## config.mk

```make
export PLATFORM = ihp-sg13g2
export DESIGN_NAME = simon_decrypt_64_96
export DESIGN_NICKNAME = d
export VERILOG_FILES = /design/src/rtl/simon_pkg.sv /design/src/rtl/simon_key_step.sv /design/src/rtl/simon_decrypt_64_96.sv
export SDC_FILE = /design/constraint.sdc
export NUM_CORES = 1
export LEC_CHECK = 0
export BUFFER_PORTS_ARGS = -buffer_cell sg13g2_buf_2
export CORE_ASPECT_RATIO = 1.25
export CORE_MARGIN = 20
export CORE_UTILIZATION = 64
export CTS_BUF_LIST = sg13g2_buf_8
export DETAILED_ROUTE_END_ITERATION = 8
export GPL_TIMING_DRIVEN = 0
export PLACE_DENSITY = 0.89
export SLEW_MARGIN = 20
export SYNTH_ARGS = -nofsm -noshare
export SYNTH_HDL_FRONTEND = slang
export SYNTH_HIERARCHICAL = 1
export SYNTH_SLANG_ARGS = --single-unit
```

## constraint.sdc

```tcl
create_clock -name clk -period 3.7 [get_ports clk]
set_input_delay 0.37 -clock clk [delete_from_list [all_inputs] [get_ports clk]]
set_output_delay 0.37 -clock clk [all_outputs]
set_load 0.02 [all_outputs]
```

## src/rtl/simon_pkg.sv

```systemverilog
`timescale 1ns/1ps
// simon_pkg: SIMON 64/96 constants, FSM state type and 32-bit word helpers.
// Latency: n/a (types, constants and pure functions only).
// Backpressure: n/a.
package simon_pkg;

    localparam int WORD_W           = 32;
    localparam int NUM_ROUNDS_64_96 = 42;
    localparam int KEY_WORDS_64_96  = 3;

    localparam logic [WORD_W-1:0] SIMON_C = 32'hFFFFFFFC;

    // z2 sequence, first element in the MSB: z_j = SIMON_Z2[61 - j]
    localparam logic [61:0] SIMON_Z2 = 62'b10101111011100000011010010011000101000010001111110010110110011;

    typedef enum logic [1:0] {
        IDLE    = 2'd0,
        EXPAND  = 2'd1,
        DECRYPT = 2'd2,
        DONE    = 2'd3
    } simonState_t;

    function automatic logic [WORD_W-1:0] rotl(input logic [WORD_W-1:0] v, input int n);
        return (v << n) | (v >> (WORD_W - n));
    endfunction

    function automatic logic [WORD_W-1:0] rotr(input logic [WORD_W-1:0] v, input int n);
        return (v >> n) | (v << (WORD_W - n));
    endfunction

    // SIMON round function f(v) = (S^1 v & S^8 v) ^ S^2 v
    function automatic logic [WORD_W-1:0] roundF(input logic [WORD_W-1:0] v);
        return (rotl(v, 1) & rotl(v, 8)) ^ rotl(v, 2);
    endfunction

    // z_j for j in 0..61
    function automatic logic zBit(input logic [5:0] idx);
        logic [5:0] pos;
        pos = 6'd61 - idx;
        return SIMON_Z2[pos];
    endfunction

endpackage

```

## src/rtl/simon_key_step.sv

```systemverilog
`timescale 1ns/1ps
// simon_key_step: one SIMON m=3 key-schedule step, C ^ z ^ k_far ^ S^-3(k_near) ^ S^-4(k_near).
// Latency: combinational.
// Backpressure: none; forward step uses (k[j], k[j+2]), inverse step uses (k[r], k[r-1]).
module simon_key_step
    import simon_pkg::*;
(
    input  logic [WORD_W-1:0] k_far,
    input  logic [WORD_W-1:0] k_near,
    input  logic              z_bit,
    output logic [WORD_W-1:0] k_out
);

    logic [WORD_W-1:0] nearMix;

    assign nearMix = rotr(k_near, 3) ^ rotr(k_near, 4);
    assign k_out   = SIMON_C ^ {{(WORD_W-1){1'b0}}, z_bit} ^ k_far ^ nearMix;

endmodule

```

## src/rtl/simon_decrypt_64_96.sv

```systemverilog
`timescale 1ns/1ps
// simon_decrypt_64_96: iterative SIMON 64/96 decryptor (key expansion, then one round per clock).
// Latency: 81 cycles accept->out_valid; 42 on a key-cache hit when SIMON_KEY_CACHE_EN is defined.
// Backpressure: one job in flight; in_ready only in IDLE, result held in DONE until out_ready.
module simon_decrypt_64_96
    import simon_pkg::*;
#(
    parameter int NUM_ROUNDS = NUM_ROUNDS_64_96,
    parameter int KEY_WORDS  = KEY_WORDS_64_96
) (
    input  logic        clk,
    input  logic        rst_n,
    input  logic [95:0] key_in,
    input  logic [63:0] ct_in,
    input  logic        in_valid,
    output logic        in_ready,
    output logic [63:0] pt_out,
    output logic        out_valid,
    input  logic        out_ready
);

    generate
        if (NUM_ROUNDS != NUM_ROUNDS_64_96 || KEY_WORDS != KEY_WORDS_64_96) begin : gBadParams
            $error("simon_decrypt_64_96 supports only NUM_ROUNDS=42 and KEY_WORDS=3");
        end
    endgenerate

    // last forward-expansion index (k[41] is produced at j=38) and first decrypt round
    localparam logic [5:0] EXPAND_LAST = 6'(NUM_ROUNDS - KEY_WORDS - 1);
    localparam logic [5:0] LAST_ROUND  = 6'(NUM_ROUNDS - 1);

    simonState_t state, nextState;

    logic [5:0]        roundCnt;
    logic [WORD_W-1:0] keyWin0, keyWin1, keyWin2;   // keyWin2 holds the newest/current key
    logic [WORD_W-1:0] dataX, dataY;
    logic [63:0]       ptOut;

    logic              acceptJob;
    logic              expandLast;
    logic [5:0]        zIdx;
    logic              stepZ;
    logic [WORD_W-1:0] stepFar, stepNear, stepKey;
    logic [WORD_W-1:0] newY;

    logic              cacheHit;
    logic [WORD_W-1:0] cacheK39, cacheK40, cacheK41;

    assign in_ready   = (state == IDLE);
    assign out_valid  = (state == DONE);
    assign pt_out     = ptOut;
    assign acceptJob  = (state == IDLE) && in_valid;
    assign expandLast = (state == EXPAND) && (roundCnt == EXPAND_LAST);

    // one key-step instance serves both directions; rounds r<3 need no new key, so z index is parked at 0
    assign stepFar  = (state == EXPAND) ? keyWin0 : keyWin2;
    assign stepNear = (state == EXPAND) ? keyWin2 : keyWin1;
    assign zIdx     = (state == EXPAND)    ? roundCnt :
                      (roundCnt >= 6'd3)   ? roundCnt - 6'd3 : 6'd0;
    assign stepZ    = zBit(zIdx);

    simon_key_step uKeyStep (
        .k_far  (stepFar),
        .k_near (stepNear),
        .z_bit  (stepZ),
        .k_out  (stepKey)
    );

    assign newY = dataX ^ roundF(dataY) ^ keyWin2;

`ifdef SIMON_KEY_CACHE_EN
    logic        cacheVld;
    logic [95:0] cacheKey;
    logic [95:0] jobKey;

    assign cacheHit = cacheVld && (key_in == cacheKey);

    // remember the job's key and capture {k39,k40,k41} as expansion completes
    always_ff @(posedge clk or negedge rst_n) begin
        if (!rst_n) begin
            cacheVld <= 1'b0;
            cacheKey <= '0;
            jobKey   <= '0;
            cacheK39 <= '0;
            cacheK40 <= '0;
            cacheK41 <= '0;
        end else begin
            if (acceptJob) begin
                jobKey <= key_in;
            end
            if (expandLast) begin
                cacheVld <= 1'b1;
                cacheKey <= jobKey;
                cacheK39 <= keyWin1;
                cacheK40 <= keyWin2;
                cacheK41 <= stepKey;
            end
        end
    end
`else
    assign cacheHit = 1'b0;
    assign cacheK39 = '0;
    assign cacheK40 = '0;
    assign cacheK41 = '0;
`endif

    // state register
    always_ff @(posedge clk or negedge rst_n) begin
        if (!rst_n) begin
            state <= IDLE;
        end else begin
            state <= nextState;
        end
    end

    // next-state: accept -> expand (or straight to decrypt on a cache hit) -> decrypt -> done
    always_comb begin
        nextState = state;
        case (state)
            IDLE: begin
                if (in_valid) begin
                    nextState = cacheHit ? DECRYPT : EXPAND;
                end
            end
            EXPAND: begin
                if (roundCnt == EXPAND_LAST) begin
                    nextState = DECRYPT;
                end
            end
            DECRYPT: begin
                if (roundCnt == 6'd0) begin
                    nextState = DONE;
                end
            end
            DONE: begin
                if (out_ready) begin
                    nextState = IDLE;
                end
            end
            default: nextState = IDLE;
        endcase
    end

    // datapath: key window, round counter, data halves and held plaintext
    always_ff @(posedge clk or negedge rst_n) begin
        if (!rst_n) begin
            roundCnt <= '0;
            keyWin0  <= '0;
            keyWin1  <= '0;
            keyWin2  <= '0;
            dataX    <= '0;
            dataY    <= '0;
            ptOut    <= '0;
        end else begin
            case (state)
                IDLE: begin
                    if (in_valid) begin
                        dataX <= ct_in[63:32];
                        dataY <= ct_in[31:0];
                        if (cacheHit) begin
                            keyWin0  <= cacheK39;
                            keyWin1  <= cacheK40;
                            keyWin2  <= cacheK41;
                            roundCnt <= LAST_ROUND;
                        end else begin
                            keyWin0  <= key_in[31:0];
                            keyWin1  <= key_in[63:32];
                            keyWin2  <= key_in[95:64];
                            roundCnt <= 6'd0;
                        end
                    end
                end
                EXPAND: begin
                    keyWin0 <= keyWin1;
                    keyWin1 <= keyWin2;
                    keyWin2 <= stepKey;
                    if (roundCnt == EXPAND_LAST) begin
                        roundCnt <= LAST_ROUND;
                    end else begin
                        roundCnt <= roundCnt + 6'd1;
                    end
                end
                DECRYPT: begin
                    dataX   <= dataY;
                    dataY   <= newY;
                    keyWin2 <= keyWin1;
                    keyWin1 <= keyWin0;
                    keyWin0 <= (roundCnt >= 6'd3) ? stepKey : '0;
                    if (roundCnt == 6'd0) begin
                        ptOut <= {dataY, newY};
                    end else begin
                        roundCnt <= roundCnt - 6'd1;
                    end
                end
                default: begin
                end
            endcase
        end
    end

endmodule

```

==> results.cfg, run 1 <==
[outcome]
outcome = finished clean

[place]
gp_congestion = 0.5510
placed_area_um2 = 29630
io_buffers = 228
dp_hpwl_mm = 56.66

[finish]
fill_cells = 1662
regArea_um2 = 11370
fin_area_um2 = 30600
nets = 2046
layout-drive-gt1-share_pct = 17.42
area.growth.synth_to_final_pct = 15.26
multiInputGateArea_um2 = 13350
antenna_cells = 0

[die]
die_x_um = 222.2
start_util_pct = 65.43
ios = 230
fp.dieH_um = 267.7
num_rows = 59
fp.dieArea_um2 = 59470
tap_cells = 0
core-area_um2 = 40570

[grt]
grt_use_metal4_pct = 1.949
grt_max_degree = 9
grt_pass1_wl_mm = 102.4
grt_util_metal3_pct = 22.72
metal2_usage_pct = 37.88
grtUsageTotal_pct = 15.23
top_usage_layer = Metal2
overflow = 0
grt_pass1_vias = 13020
antenna_found_initial = 0

[route]
firstDrtPassIters = 5
detail_route.vias_per_cell = 7.140
drc = 0
first_iter_violations = 1237
wl_per_cell_um = 37.41
wirelength_mm = 70.44
ant_nets = 0
vias = 13440

[setup_path]
crit_arrival_ns = 2.53
rr_worst_depth = 14
crit_path_start_kind = flop
r2r_start = state[1]
r2r_end = keyWin2[29]
rrSetupSlack_ns = 1.33
required_ns = 3.85
path_max_fanout = 8
crit_path_end_kind = flop
critPathKind = reg2reg

[cts]
insertion_delay_ns = 0.29
cts-htree-levels = 3
cts_hold_buf = 0
ctsLongestPathBuffers = 3
cts_num_sinks = 232
post_cts_resized = 0
tritoncts = done
cts_made_buffers = 38
clkSlewWorstSetupHoldPaths_ns = 0.03
root_buffer = buf_8
post-cts-setup-buffer-count = 0

[pwr]
pwr-share-comb_pct = 43.3
intPower_mw = 8.202
seq_power_share_pct = 44.3
power_leakage_nw = 860.0
p_sw_share_pct = 32.07
p_sw_mw = 3.872
p_clk_share_pct = 12.3
power.total_mw = 12.07
peakVddDrop_v = 0.007545
power_density_nw_per_um2 = 394.7

[logic_synthesis]
synth_cell_types = 35
synth_area_leader_cell = dfrbpq_1
synthFlopType = dfrbpq_1
syn_inst = 1474
synth-seq-area-share_pct = 42.82
yosys_warnings = 4
ys_seq_elements = 232
syn_nets = 1638
syn-cell-area_um2 = 26540
synth.most_common_cell = dfrbpq_1
yosys-top-cells-count = dfrbpq_1, nand2_1, o21ai_1, mux2_1, xnor2_1
synth.area.top_cells = dfrbpq_1, mux2_1, mux4_1
syn_avg_cell_area_um2 = 18.01
yosysTopAreaCellShare_pct = 42.82

[hold_path]
whs_path_depth = 2
worstHoldPathType = reg2reg
hp-start = dataX[24]
min_to = dataX[24]

[timing]
hold_violations = 0
hold-worst-slack_ns = 0.2977
tightest_slew_ns = 0.4596
period_share_pct = 64.18
relSlewSlack_pct = 81.67
maxSlewViolCount = 0
fin_tns_setup_ns = 0
finalClockSkew_ns = 0.01565
drv_fanout = 0
fmax_mhz = 421.1
fin_crit_ns = 2.375
rsz0062_at_grt = false
setup_viol = 0

[flow_run]
cap_violations = 0
==> cells by family after synthesis <==
logic type | count (synthesis) | share of synthesized area (%)
multiplexers | 224 | 20.13
AO/OA/AOI/OAI | 309 | 11.17
AND/OR/NAND/NOR | 325 | 9.857
flip-flops | 232 | 42.82
XOR/XNOR | 167 | 9.133
buffers and inverters | 217 | 6.897
==> sequential cells by signal, indices dropped and copies added, names as in the netlist <==
signal    flops
keyWin0      32
state         2
dataX        32
pt_out       64
keyWin1      32
dataY        32
roundCnt      6
keyWin2      32
==> worst max-delay path by stage <==
stage | cells past startpoint | from | slack [ns] | end
after floorplan | 12 | state[0] | 2.16 | keyWin2[0]
after global placement | 1 | rst_n | 0.21 | keyWin1[9]
after detailed placement | 14 | state[1] | 1.43 | keyWin2[8]
after CTS | 14 | state[1] | 1.40 | keyWin2[8]
after global routing | 15 | state[1] | 1.26 | keyWin0[13]
final | 14 | state[1] | 1.33 | keyWin2[29]
==> routing by layer <==
layer	vias to the layer above	wire, um
Metal1	6163	-
Metal2	6399	33080
Metal3	866	30100
Metal4	16	7148
Metal5	-	112
==> critical path, cell delays in order (launching register included) <==
cell and delay, ns:
dfrbpq_1 0.19, buf_8 0.09, nand2b_1 0.07, buf_4 0.09, buf_1 0.15, buf_2 0.13
buf_1 0.19, buf_2 0.14, buf_1 0.23, buf_2 0.17, buf_1 0.22, o21ai_1 0.12
xor2_1 0.12, xnor2_1 0.14, mux4_1 0.20
==> stage by stage <==
stage	cells	setup WS, ns	util, %
2_1_floorplan	1474	2.157	-
3_3_place_gp	1702	0.2050	70.52
3_5_place_dp	1842	1.432	73.03
4_1_cts	1883	1.402	75.41
5_1_grt	1883	1.262	75.41
6_report	1883	1.325	75.41
==> cells in the final DEF, fill, tap and decap left out, types with 7 or more instances in the layout <==
| cell | n |
|---|---|
| a21oi_1 | 48 |
| a22oi_1 | 70 |
| and2_1 | 38 |
| buf_1 | 267 |
| buf_2 | 258 |
| buf_4 | 9 |
| buf_8 | 49 |
| dfrbpq_1 | 232 |
| inv_1 | 39 |
| mux2_1 | 160 |
| mux4_1 | 64 |
| nand2_1 | 201 |
| nand2b_1 | 9 |
| nor2_1 | 14 |
| nor2b_1 | 33 |
| nor3_1 | 7 |
| o21ai_1 | 184 |
| xnor2_1 | 133 |
| xor2_1 | 34 |
==> power groups by stage <==
| stage | Combinational (mW) | Clock, mW | Sequential [mW] |
|---|---|---|---|
| 2_1_floorplan | 3.67 | 0 | 5.34 |
| 3_3_place_gp | 4.81 | 0 | 5.35 |
| 3_5_place_dp | 5.08 | 0 | 5.37 |
| 4_1_cts | 5.13 | 1.46 | 5.34 |
| 5_1_grt | 5.55 | 1.55 | 5.41 |
| 6_report | 5.23 | 1.49 | 5.35 |
==> final cells by class <==
class | count | share of cell area [%]
multi-input combinational | 1025 | 43.63
sequential | 232 | 37.15
timing repair buffer | 368 | 10.08
buffer | 176 | 5.242
clock buffer | 41 | 3.161
inverter | 41 | 0.7413
(Power assumes the default switching activity.)
==> run 2, diff against run 1 <==
Settings changed: ABC_AREA set to 1, CORE_UTILIZATION 64 to 59, PLACE_DENSITY 0.89 to 0.84.
Clock period 3.7 ns to 2.2 ns, I/O delays scaled along.
==> results.cfg, run 2 <==
[logic_synthesis]
synth_cell_types = 27
syn_inst = 1633
synthFlopType = dfrbpq_1
syn_nets = 1797
yosysTopAreaCellShare_pct = 46.59
yosys_warnings = 4
syn_avg_cell_area_um2 = 14.94
synth.area.top_cells = dfrbpq_1, xnor2_1, o21ai_1
syn-cell-area_um2 = 24400
ys_seq_elements = 232
yosys-top-cells-count = nand2_1, dfrbpq_1, o21ai_1, inv_1, xnor2_1
synth.most_common_cell = nand2_1
synth_area_leader_cell = dfrbpq_1
synth-seq-area-share_pct = 46.59

[finish]
final_common_cell = buf_2
layout-drive-gt1-share_pct = 15.03
area.growth.synth_to_final_pct = 17.10
antenna_cells = 0
largest_reg_flops = 64
nets = 2219
final_cell_mix = buf_2, buf_1, nand2_1, dfrbpq_1, o21ai_1

[timing]
fmax_mhz = 470.7
period_share_pct = 96.56
finalClockSkew_ns = 0.01083
maxSlewViolCount = 0
drv_fanout = 0
hold_violations = 0
setup_viol = 0
rsz0062_at_grt = false
fin_crit_ns = 2.124
fin_tns_setup_ns = 0
tightest_slew_ns = 0.2977
relSlewSlack_pct = 88.13

[setup_path]
crit_path_start_kind = flop
rr_worst_depth = 15
crit_path_end_kind = flop
slowest_stage = a221oi_1
required_ns = 2.35
path_max_fanout = 8
slowest_delay_ns = 0.21
crit_arrival_ns = 2.27
r2r_end = keyWin2[21]
cp_top_family = buffers and inverters
crit_chain = buf_8 -> inv_2 -> nand2_2 -> buf_8 -> inv_2 -> buf_1 -> buf_2 -> buf_1 -> buf_2 -> nand2_1 -> o21ai_1 -> xnor2_1 -> xnor2_1 -> a221oi_1 -> a22oi_1
r2r_start = state[1]
rrSetupSlack_ns = 0.08
path_buf_inv = 8
critPathKind = reg2reg

[cts]
root_buffer = buf_8
cts_hold_buf = 0
insertion_delay_ns = 0.29
clkSlewWorstSetupHoldPaths_ns = 0.03
tritoncts = done
cts_num_sinks = 232
cts_made_buffers = 38
cts-htree-levels = 3
ctsLongestPathBuffers = 3

[grt]
grt_pass1_vias = 13700
overflow = 0
antenna_found_initial = 0
grt_pass1_wl_mm = 105.3
grtUsageTotal_pct = 15.72
grt_max_degree = 9

[die]
tap_cells = 0
start_util_pct = 60.30
num_rows = 59
die_x_um = 221.9
core-area_um2 = 40460
fp.dieH_um = 267.4
ios = 230
fp.dieArea_um2 = 59320

[pwr]
peakVddDrop_v = 0.008262
power_density_nw_per_um2 = 430.5
power_leakage_nw = 935.1
power.total_mw = 12.30

[route]
ant_nets = 0
drc = 0
vias = 14360
first_iter_violations = 1450
firstDrtPassIters = 5
wl_per_cell_um = 35.27
wirelength_mm = 72.52
detail_route.vias_per_cell = 6.984

[hold_path]
min_to = keyWin1[16]
worstHoldPathType = in2reg
whs_path_depth = 3
hp-start = key_in[48]

[flow_run]
cap_violations = 0

[place]
gp_congestion = 0.5411
io_buffers = 229
dp_hpwl_mm = 58.96

[outcome]
outcome = finished clean
## run 2: changes by cell type in the layout (fill, tap and decap cells not counted), moves of 39 or more
cell      delta
nand2_1     +43
a22oi_1     +45
a21oi_1     +43
inv_1      +156
mux4_1      -64
nand3_1     +39
mux2_1     -158
a221oi_1    +77
nor2_1      +79
## run 2: cell families (layout without fill, tap and decap cells)
kind of cell    count (synthesis)  after routing  share of synthesized area (%)
buf+inv                       319            742                          8.576
simple gates                  393            393                          12.23
mux                             2              2                         0.1488
compound gates                519            519                          22.46
xor+xnor                      168            168                          9.997
flops                         232            232                          46.59
## run 2: final cells by class
type	count	area, um2
plain buffers	122	1016
clock buffers	41	967.1
fillers	1866	11900
inverters	197	1076
multi-input cells	1082	10940
flip-flops and latches	232	11370
repair buffers	382	3204
## run 2: metrics by stage
step	instance area (um2)	worst slack, ns	cells	utilization (%)	hold WS [ns]
after global routing	28570	0.007887	2056	70.60	0.07656
after CTS	28560	0.06945	2056	70.57	0.09434
final	28570	0.07568	2056	70.60	0.1093
after global placement	26480	-1.111	1862	65.43	0.2781
after floorplan	24400	0.5342	1633	-	0.2891
after detailed placement	27590	0.00006484	2015	68.17	0.2806
## run 2: worst max path at each step
| stage | startpoint | end | slack (ns) | cells after the start |
|---|---|---|---|---|
| floorplan | roundCnt[4] | keyWin2[0] | 0.53 | 20 |
| global placement | rst_n | keyWin0[13] | -1.11 | 1 |
| detailed placement | state[1] | keyWin2[23] | 0.00006 | 14 |
| CTS | state[1] | keyWin2[21] | 0.07 | 15 |
| global route | state[1] | keyWin2[23] | 0.008 | 15 |
| finish | state[1] | keyWin2[21] | 0.08 | 15 |
## run 2: metal layers
layer	global-route usage [%]	wire [um]	vias to the layer above
Metal1	-	-	6577
Metal2	37.80	31740	6561
Metal3	22.82	29990	1173
Metal4	4.073	10490	49
Metal5	0	301	-
## run 2: power breakdown
group / total [mW] / switching [mW] / internal [mW]
logic: 2.92 / 1.62 / 1.30
registers: 6.88 / 0.360 / 6.52
clock network: 2.50 / 1.12 / 1.37
total: 12.3 / 3.10 / 9.19
## run 2: worst reg2reg max path: cells and delay by family (launching register included)
| kind | cells | stage delay [ns] |
|---|---|---|
| buffers and inverters | 8 | 0.96 |
| AO/OA/AOI/OAI | 3 | 0.43 |
| XOR/XNOR | 2 | 0.29 |
| flip-flops | 1 | 0.18 |
| AND/OR/NAND/NOR | 2 | 0.13 |
## run 2: timing repair
action | 4_1_cts | 5_1_grt
resized for setup | 2 | 7
endpoints found under the setup margin | 2 | 33
setup buffers | 0 | 0
